### src/rtl/dm_bridge_pkg.sv
// dm_bridge_pkg: opcodes, FSM encoding and decode helpers shared by the
// data-memory bridge and its lane aligner.
package dm_bridge_pkg;

    typedef logic [5:0] op_t;

    localparam op_t OP_LB  = 6'b100000;
    localparam op_t OP_LH  = 6'b100001;
    localparam op_t OP_LW  = 6'b100011;
    localparam op_t OP_LBU = 6'b100100;
    localparam op_t OP_LHU = 6'b100101;
    localparam op_t OP_SB  = 6'b101000;
    localparam op_t OP_SH  = 6'b101001;
    localparam op_t OP_SW  = 6'b101011;

    localparam logic [1:0] ST_IDLE = 2'd0;
    localparam logic [1:0] ST_REQ  = 2'd1;
    localparam logic [1:0] ST_DONE = 2'd2;

    localparam int TIMEOUT_DEF = 255;

    function automatic logic is_load(input op_t op);
        return op inside {OP_LB, OP_LH, OP_LW, OP_LBU, OP_LHU};
    endfunction

    function automatic logic is_store(input op_t op);
        return op inside {OP_SB, OP_SH, OP_SW};
    endfunction

    function automatic logic misaligned(input op_t op, input logic [1:0] a);
        return ((op inside {OP_LH, OP_LHU, OP_SH}) && a[0]) ||
               ((op inside {OP_LW, OP_SW}) && (a != 2'b00));
    endfunction

endpackage

### src/rtl/dm_walign.sv
// dm_walign: byte enables and lane-replicated store data for one access.
module dm_walign
    import dm_bridge_pkg::*;
(
    input  logic [5:0]  op_i,
    input  logic [1:0]  addr_i,
    input  logic [31:0] wdata_i,
    output logic [3:0]  be_o,
    output logic [31:0] wdata_o
);

    always_comb begin
        be_o    = (op_i == OP_SB) ? 4'b0001 << addr_i :
                  (op_i == OP_SH) ? (addr_i[1] ? 4'b1100 : 4'b0011) : 4'b1111;
        wdata_o = (op_i == OP_SB) ? {4{wdata_i[7:0]}} :
                  (op_i == OP_SH) ? {2{wdata_i[15:0]}} : wdata_i;
    end

endmodule

### src/rtl/dm_bridge.sv
// dm_bridge: stalls the M stage while one load/store runs on a req/ack bus,
// with alignment exceptions and a bounded wait that ends in a bus error.
module dm_bridge
    import dm_bridge_pkg::*;
#(
    parameter int TIMEOUT = TIMEOUT_DEF
) (
    input  logic        clk,
    input  logic        reset,
    input  logic        Valid_M,
    input  logic [5:0]  Op,
    input  logic [31:0] ALU_Out_M,
    input  logic [31:0] WData_M,
    output logic        Stall_M,
    output logic [31:0] DM_Out,
    output logic        Mem_Req,
    output logic        Mem_We,
    output logic [29:0] Mem_Addr,
    output logic [3:0]  Mem_Be,
    output logic [31:0] Mem_WData,
    input  logic [31:0] Mem_RData,
    input  logic        Mem_Ack,
    output logic        AdEL,
    output logic        AdES,
    output logic        Bus_Err
);

    localparam int CW = $clog2(TIMEOUT + 1);

    logic [1:0]    st_q, st_d;
    logic [CW-1:0] cnt_q, cnt_d;
    logic [29:0]   addr_q;
    logic          we_q, berr_q;
    logic [3:0]    be_q, be_w;
    logic [31:0]   wdata_q, wdata_w, dm_q;
    logic          idle, in_req, ld, st, mis, accept, timeout;

    dm_walign u_walign (
        .op_i    (Op),
        .addr_i  (ALU_Out_M[1:0]),
        .wdata_i (WData_M),
        .be_o    (be_w),
        .wdata_o (wdata_w)
    );

    // Exceptions are only raised while idle; a held instruction in REQ/DONE is ignored.
    always_comb begin
        idle    = st_q == ST_IDLE;
        in_req  = st_q == ST_REQ;
        ld      = is_load(Op);
        st      = is_store(Op);
        mis     = misaligned(Op, ALU_Out_M[1:0]);
        accept  = idle && Valid_M && (ld || st) && !mis;
        timeout = in_req && !Mem_Ack && (cnt_q == CW'(TIMEOUT - 1));
        st_d    = idle   ? (accept ? ST_REQ : ST_IDLE) :
                  in_req ? ((Mem_Ack || timeout) ? ST_DONE : ST_REQ) : ST_IDLE;
        cnt_d   = (in_req && st_d == ST_REQ) ? cnt_q + 1'b1 : '0;
    end

    always_ff @(posedge clk or negedge reset) begin
        if (!reset) begin
            st_q    <= ST_IDLE;
            cnt_q   <= '0;
            addr_q  <= '0;
            we_q    <= 1'b0;
            be_q    <= '0;
            wdata_q <= '0;
            dm_q    <= '0;
            berr_q  <= 1'b0;
        end else begin
            st_q   <= st_d;
            cnt_q  <= cnt_d;
            berr_q <= timeout;
            if (accept) begin
                addr_q  <= ALU_Out_M[31:2];
                we_q    <= st;
                be_q    <= be_w;
                wdata_q <= wdata_w;
            end
            if (in_req && Mem_Ack && !we_q)
                dm_q <= Mem_RData;
        end
    end

    assign Stall_M   = accept || in_req;
    assign Mem_Req   = in_req;
    assign Mem_We    = we_q;
    assign Mem_Addr  = addr_q;
    assign Mem_Be    = be_q;
    assign Mem_WData = wdata_q;
    assign DM_Out    = dm_q;
    assign Bus_Err   = berr_q;
    assign AdEL      = idle && Valid_M && ld && mis;
    assign AdES      = idle && Valid_M && st && mis;

endmodule

### config.mk
export PLATFORM = ihp-sg13g2
export DESIGN_NAME = dm_bridge
export DESIGN_NICKNAME = d
export VERILOG_FILES = /design/src/rtl/dm_bridge_pkg.sv /design/src/rtl/dm_walign.sv /design/src/rtl/dm_bridge.sv
export SDC_FILE = /design/constraint.sdc
export NUM_CORES = 1
export LEC_CHECK = 0
export BUFFER_PORTS_ARGS = -buffer_cell sg13g2_buf_2
export CAP_MARGIN = 20
export CORE_MARGIN = 18
export CORE_UTILIZATION = 49
export DETAILED_ROUTE_END_ITERATION = 10
export PLACE_DENSITY = 0.81
export SYNTH_ARGS = -nofsm -noshare
export SYNTH_HDL_FRONTEND = slang
export SYNTH_SLANG_ARGS = --single-unit
### constraint.sdc
create_clock -name clk -period 1.4 [get_ports clk]
set_clock_uncertainty 0.15 [all_clocks]
set_input_delay 0.14 -clock clk [delete_from_list [all_inputs] [get_ports clk]]
set_output_delay 0.14 -clock clk [all_outputs]
set_load 0.005 [all_outputs]
==> metrics, run 1 <==
status complete, but fails checks; failing checks fanout limit; Synth Register Bits between 100 and 150; Hold Path Depth 4; # diodes 0; final worst-path cycle share 97.8%; worst vdd ir roughly 0.010 V; Initial Util between 50 and 60%; Startpoint Class register; Detailed Routing Iterations Pass 1 4; # rows 34; CTS tree built; Seq/Total Area, Yosys around 62%; share of cells above drive strength 1 roughly 37%; # IOs 210; Final Non-Filler Cells slightly below 700; Syn Nets between 400 and 500; cell area after synthesis roughly 8700 um^2; simple-gate share of the synthesized area a little over 5%; Mean Syn Cell Area 26.9 um^2; Post-route DRC 0; most frequent cells in the layout 220 x buf_2, 132 x mux2_1, 109 x dfrbpq_1; Arr. time, crit path between 1000 and 1500 ps; power share of the sequential group between 60% and 70%; crit end category primary output; DIE AREA around 29000 um^2; Avg WL per Cell 34.3 um; Final Max Tran Viols 0; CTS Buffer Depth 2; H-tree depth 4; DR vias/cell approximately 5.9; dominant cell type by area after synthesis dfrbpq_1; grt total ovfl 0; Comb power frac 19.3%; cell count after placement ~570; Die Ht between 150 and 200 um; setup ws final 30.9 ps; top post-synthesis cells by area dfrbpq_1 62%, mux2_1 28%, buf_8 1.4%; measured slew at the worst slew-check pin roughly 330 ps; Worst Path Max Fanout 3; GPL Wtd Cong between 0.5 and 0.6; max-fanout violation count 1; total power per unit cell area between 700 and 800 nW/um^2; initial DRC count ~190; proportion of synthesized area in mux cells between 20 and 30%; slew margin rel. between 80% and 90%; clock share of power 17.7%; MaxCap Viol Count 0; Clock Tree Root buf_4; CTS buffer count 17; P_leak 389 nW; switching portion of total power between 10% and 20%; total number of vias just over 4000; core region area about 17000 um^2; worst reg-to-reg path cell count 6; RSZ-0062 raised after global routing yes; endpoints failing setup 0; post-route ant nets 0; compound-cell area share of the yosys netlist 0.733%; global-route wire length before repair around 34000 um; HP Class in -> reg; most common cell after layout, fill and taps aside buf_2; Place WS around 14 ps; CP required ~1100 ps; post-synth cell types 27; internal power approximately 7.4 mW; clock sinks 110; Tot GR Track Use a little over a tenth; Worst-Skew Late Latency around 330 ps; top cell type's share of synthesized area between 60% and 70%; cell count after synthesis ~320; hpwl dp between 15000 and 20000 um; Area Growth Syn to Fin 48.6%; largest net degree at the start of global routing 17; antenna violations before repair 0; largest family of logic cells by synthesized area multiplexers; overall die width about 170 um; Port Buffers 209; xor/xnor share of the synthesized area approximately 1.2%; Final Hold Viols 0; critical path class reg -> out; fin crit period 1370 ps; n_taps 0; Final #Nets ~790; P_sw between 1.5 and 2 mW; final wirelength 23600 um; Worst-path clk slew 40 ps; Yosys warning total 1; vias in the first global route ~4300; Final Core Density between 70% and 80%; fmax ~0.73 GHz; total power draw roughly 9.1 mW
==> metrics by stage <==
stage / setup TNS [ps] / instance area, um^2 / hold WS (ps)
5_1_grt: -53.7 / 12900 / 13.0
3_3_place_gp: 0 / 10800 / 158
6_report: 0 / 12900 / 30.8
3_5_place_dp: 0 / 10800 / 159
4_1_cts: 0 / 12800 / 9.49
2_1_floorplan: 0 / 8670 / 87.0
==> critical path, stage by stage (launching register included) <==
cell and delay [ps]:
dfrbpq_2 200, nor4_2 160, nand4_1 160, buf_2 120, nand2_2 40, buf_2 70
==> power by group through the flow <==
| stage | Combinational, mW | Clock, mW | Sequential [mW] |
|---|---|---|---|
| floorplan | 0.540 | 0 | 5.68 |
| CTS | 1.73 | 1.62 | 5.69 |
| global placement | 1.51 | 0 | 5.70 |
| finish | 1.76 | 1.61 | 5.72 |
| global route | 1.88 | 1.75 | 5.78 |
| detailed placement | 1.55 | 0 | 5.73 |
==> state kept, by name, indices dropped and copies added (netlist names) <==
name and count:
Bus_Err 1, DM_Out 32, Mem_Addr 30, Mem_Be 4, Mem_WData 32, Mem_We 1
cnt_q 8, st_q 2
==> cell type report <==
type                    instances  area (um^2)
clock buffers                  17          392
clock inverters                 2         10.9
fillers                       643         4150
inverters                       5         27.2
multi-input cells             192         3050
flip-flops and latches        110         5390
repair buffers                360         4010
==> synthesized netlist by cell type, drive strengths merged <==
cell and number:
o21ai 6, nand4 2, buf 15, nand2b 6, xnor2 2, nor2b 3, nand3 3, nand2 5
and2 2, nor2 12, inv 5, a21oi 1, xor2 5, nor3 6, mux2 132, and4 2
or4 2, nor4 3, dfrbpq 110
==> kinds of logic after synthesis <==
group                     after synthesis
muxes                                 132
DFF                                   110
and+or+nand+nor                        46
buffers and inverters                  20
AOI/OAI and AO/OA                       7
xor gates and xnor gates                7
==> worst paths after layout <==
kind                               from      endpoint  slack, ps
hold / removal             ALU_Out_M[0]     Mem_Be[1]         30
min in group asynchronous         reset    DM_Out[19]        260
hold reg to reg             Mem_Addr[9]   Mem_Addr[9]        170
setup reg to reg                st_q[1]  Mem_Addr[12]         70
setup / recovery                st_q[1]       Stall_M         30
max in group asynchronous         reset     DM_Out[4]        350
==> layer usage <==
| metal | share of wire (%) | vias to the layer above | track usage, % | wire length, um |
|---|---|---|---|---|
| Metal4 | 2.8 | 0 | 0.528 | 663 |
| Metal1 | - | 1970 | - | - |
| Metal5 | 0 | - | 0 | 0 |
| Metal3 | 36 | 98 | 14.0 | 8560 |
| Metal2 | 61 | 1997 | 31.5 | 14300 |
==> what timing repair did <==
item	in CTS	in global routing
setup endpoints to repair	1	15
resized for setup	0	7
hold endpoints to repair	101	0
hold buffers	100	0
pin swaps	1	2
setup buffers	2	0
Power figures use the tool's default switching activity.
==> run 2: changes to the inputs <==
--- a/config.mk
+++ b/config.mk
@@ -11,6 +11,7 @@
 export CORE_UTILIZATION = 49
 export DETAILED_ROUTE_END_ITERATION = 10
 export PLACE_DENSITY = 0.81
+export REMOVE_ABC_BUFFERS = 1
 export SYNTH_ARGS = -nofsm -noshare
 export SYNTH_HDL_FRONTEND = slang
 export SYNTH_SLANG_ARGS = --single-unit
==> constraint.sdc (replaced) <==
create_clock -name clk -period 1.4 [get_ports clk]
set_clock_uncertainty 0.15 [all_clocks]
set_input_delay 0.14 -clock clk [delete_from_list [all_inputs] [get_ports clk]]
set_output_delay 0.14 -clock clk [all_outputs]
set_load 0.02 [all_outputs]
==> run 2 against run 1 <==
The run still ends with fanout limit unresolved. Sequential share of layout area shrank 0.30 points. Critical path depth grew 2. Die area is the same. Combinational power grew 27%. Non-clock buffer count grew 3. Maximum frequency shrank 0.46%. Sequential power is essentially flat. Clock power is essentially flat. Final cell count grew 0.44%. Utilization grew 0.56 points.
==> metrics, run 2 (synthesis gave the netlist of run 1 again) <==
# IOs 210 (unchanged); max-fanout violation count 1 (unchanged); Port Buffers 209 (unchanged); grt total ovfl 0 (unchanged); Avg WL per Cell 33.0 um (-3.8%); switching portion of total power 22.7% (+3.9 points); Tot GR Track Use 10.6% (-0.36 points); worst vdd ir 0.0109 V (+4.5%); placed cell areas 10900 um^2 (+0.81%); # rows 34 (unchanged); status complete, but fails checks; n_taps 0 (unchanged); RSZ-0062 raised after global routing yes; Post-route DRC 0 (unchanged); CTS tree built; final worst-path cycle share 98.2% (+0.45 points); core region area 17000 um^2 (unchanged); Worst-path clk slew 40 ps (about the same); global-route wire length before repair 33400 um (-2.4%); Area Growth Syn to Fin 49.7%; DIE AREA 28600 um^2 (unchanged); Startpoint Class primary input; initial DRC count 219 (+15%); GPL Wtd Cong 0.574 (+6.7%); antenna violations before repair 0 (unchanged); vias in the first global route 4245 (-0.61%); HP Class in -> reg; Metal3 Wirelength 8650 um (+1.0%); WL Metal2 13700 um (-4.7%); internal power 7.39 mW (+0.31%); power share of the sequential group 59.8% (-3.1 points); critical path class in -> out; CTS Buffer Depth 2 (unchanged); fin crit period 1380 ps (+6.27 ps); Worst-Skew Late Latency 330 ps (about the same); Detailed Routing Iterations Pass 1 4 (unchanged); clock sinks 110 (unchanged); routed wl Metal4 448 um (-32%); # diodes 0 (unchanged); share of cells above drive strength 1 37.7% (+0.27 points); hpwl dp 15400 um (-4.6%); failing checks fanout limit; Initial Util 50.9% (unchanged); Reg2Reg Setup Slack 60 ps (about the same); final wirelength 22800 um (-3.4%); total power per unit cell area 737 nW/um^2 (+4.6%); slew margin rel. 90.6% (+3.8 points); crit end category primary output; Final Hold Viols 0 (unchanged); Worst Path Max Fanout 6 (+3); P_sw 2.17 mW (+27%); Final Max Tran Viols 0 (unchanged); P_leak 396 nW (+1.8%); DR vias/cell 5.64 (-4.7%); largest net degree at the start of global routing 17 (unchanged); clock share of power 16.9% (-0.8 points); Comb power frac 23.3% (+4.0 points); Die Ht 169 um (unchanged); CP required 1110 ps (about the same); final instance area 13000 um^2 (+0.75%); H-tree depth 4 (unchanged); most common cell after layout, fill and taps aside buf_2; endpoints failing setup 0 (unchanged); overall die width 169 um (unchanged); Total Neg Setup Slack 0 ps (unchanged); CTS buffer count 17 (unchanged); total number of vias 3889 (-4.3%); post-route ant nets 0 (unchanged); measured slew at the worst slew-check pin 235 ps (-94.8 ps); Clock Tree Root buf_4; most frequent cells in the layout 219 x buf_2, 132 x mux2_1, 108 x dfrbpq_1; Final Core Density 76.2% (+0.56 points); fmax 0.727 GHz (-0.46%); Arr. time, crit path 1090 ps (about the same); MaxCap Viol Count 0 (unchanged); Final #Nets 795 (+0.38%)
[run 2: critical path, stage by stage]
cell and delay [ps]:
buf_2 60, nand2b_2 120, buf_1 150, nor4_1 210, o21ai_1 140, nor4_2 130
buf_2 140
[run 2: area by class of cell]
type	count	area (um^2)
sequential	110	5390
timing repair buffer	363	4140
fill	593	4050
multi-input combinational	192	3020
clock buffer	17	392
inverter	5	27.2
clock inverter	2	10.9
[run 2: final timing paths]
kind | end | cells past startpoint | from
max | AdEL | 7 | Op[4]
min | Mem_We | 4 | Op[2]
max reg2reg | Mem_WData[14] | 7 | st_q[0]
min reg2reg | DM_Out[19] | 1 | DM_Out[19]
max in group asynchronous | Mem_WData[8] | 4 | reset
min in group asynchronous | DM_Out[26] | 2 | reset
[run 2: timing repair]
item                       CTS  global route
pin swaps                    2             2
setup buffers                4             2
hold endpoints to repair   106             0
hold buffers                99             0
setup endpoints to repair    1            10
gates resized for setup      4             5
[run 2: power groups by stage]
| stage | Combinational, mW | Sequential, mW | Clock (mW) |
|---|---|---|---|
| finish | 2.23 | 5.72 | 1.62 |
| global route | 2.36 | 5.79 | 1.74 |
| CTS | 2.19 | 5.68 | 1.65 |
| detailed placement | 2.01 | 5.72 | 0 |
| global placement | 1.98 | 5.71 | 0 |
| floorplan | 0.531 | 6.16 | 0 |
[run 2: per-layer routing]
| metal | vias to the layer above | global-route usage [%] | share of wire [%] |
|---|---|---|---|
| Metal3 | 75 | 14.0 | 38 |
| Metal2 | 1846 | 30.0 | 60 |
| Metal4 | 0 | 0.368 | 2.0 |
| Metal1 | 1968 | - | - |
| Metal5 | - | 0 | 0 |
[run 2: per-stage QoR]
| step | hold WS (ps) | power (mW) | cells | worst slack (ps) |
|---|---|---|---|---|
| after floorplan | 87.0 | 6.69 | 307 | -1350 |
| after global placement | 158 | 7.69 | 564 | 45.2 |
| after detailed placement | 160 | 7.73 | 565 | 7.93 |
| after CTS | 6.55 | 9.52 | 687 | 0.295 |
| after global routing | 8.71 | 9.88 | 689 | -54.7 |
| final | 21.2 | 9.57 | 689 | 24.6 |
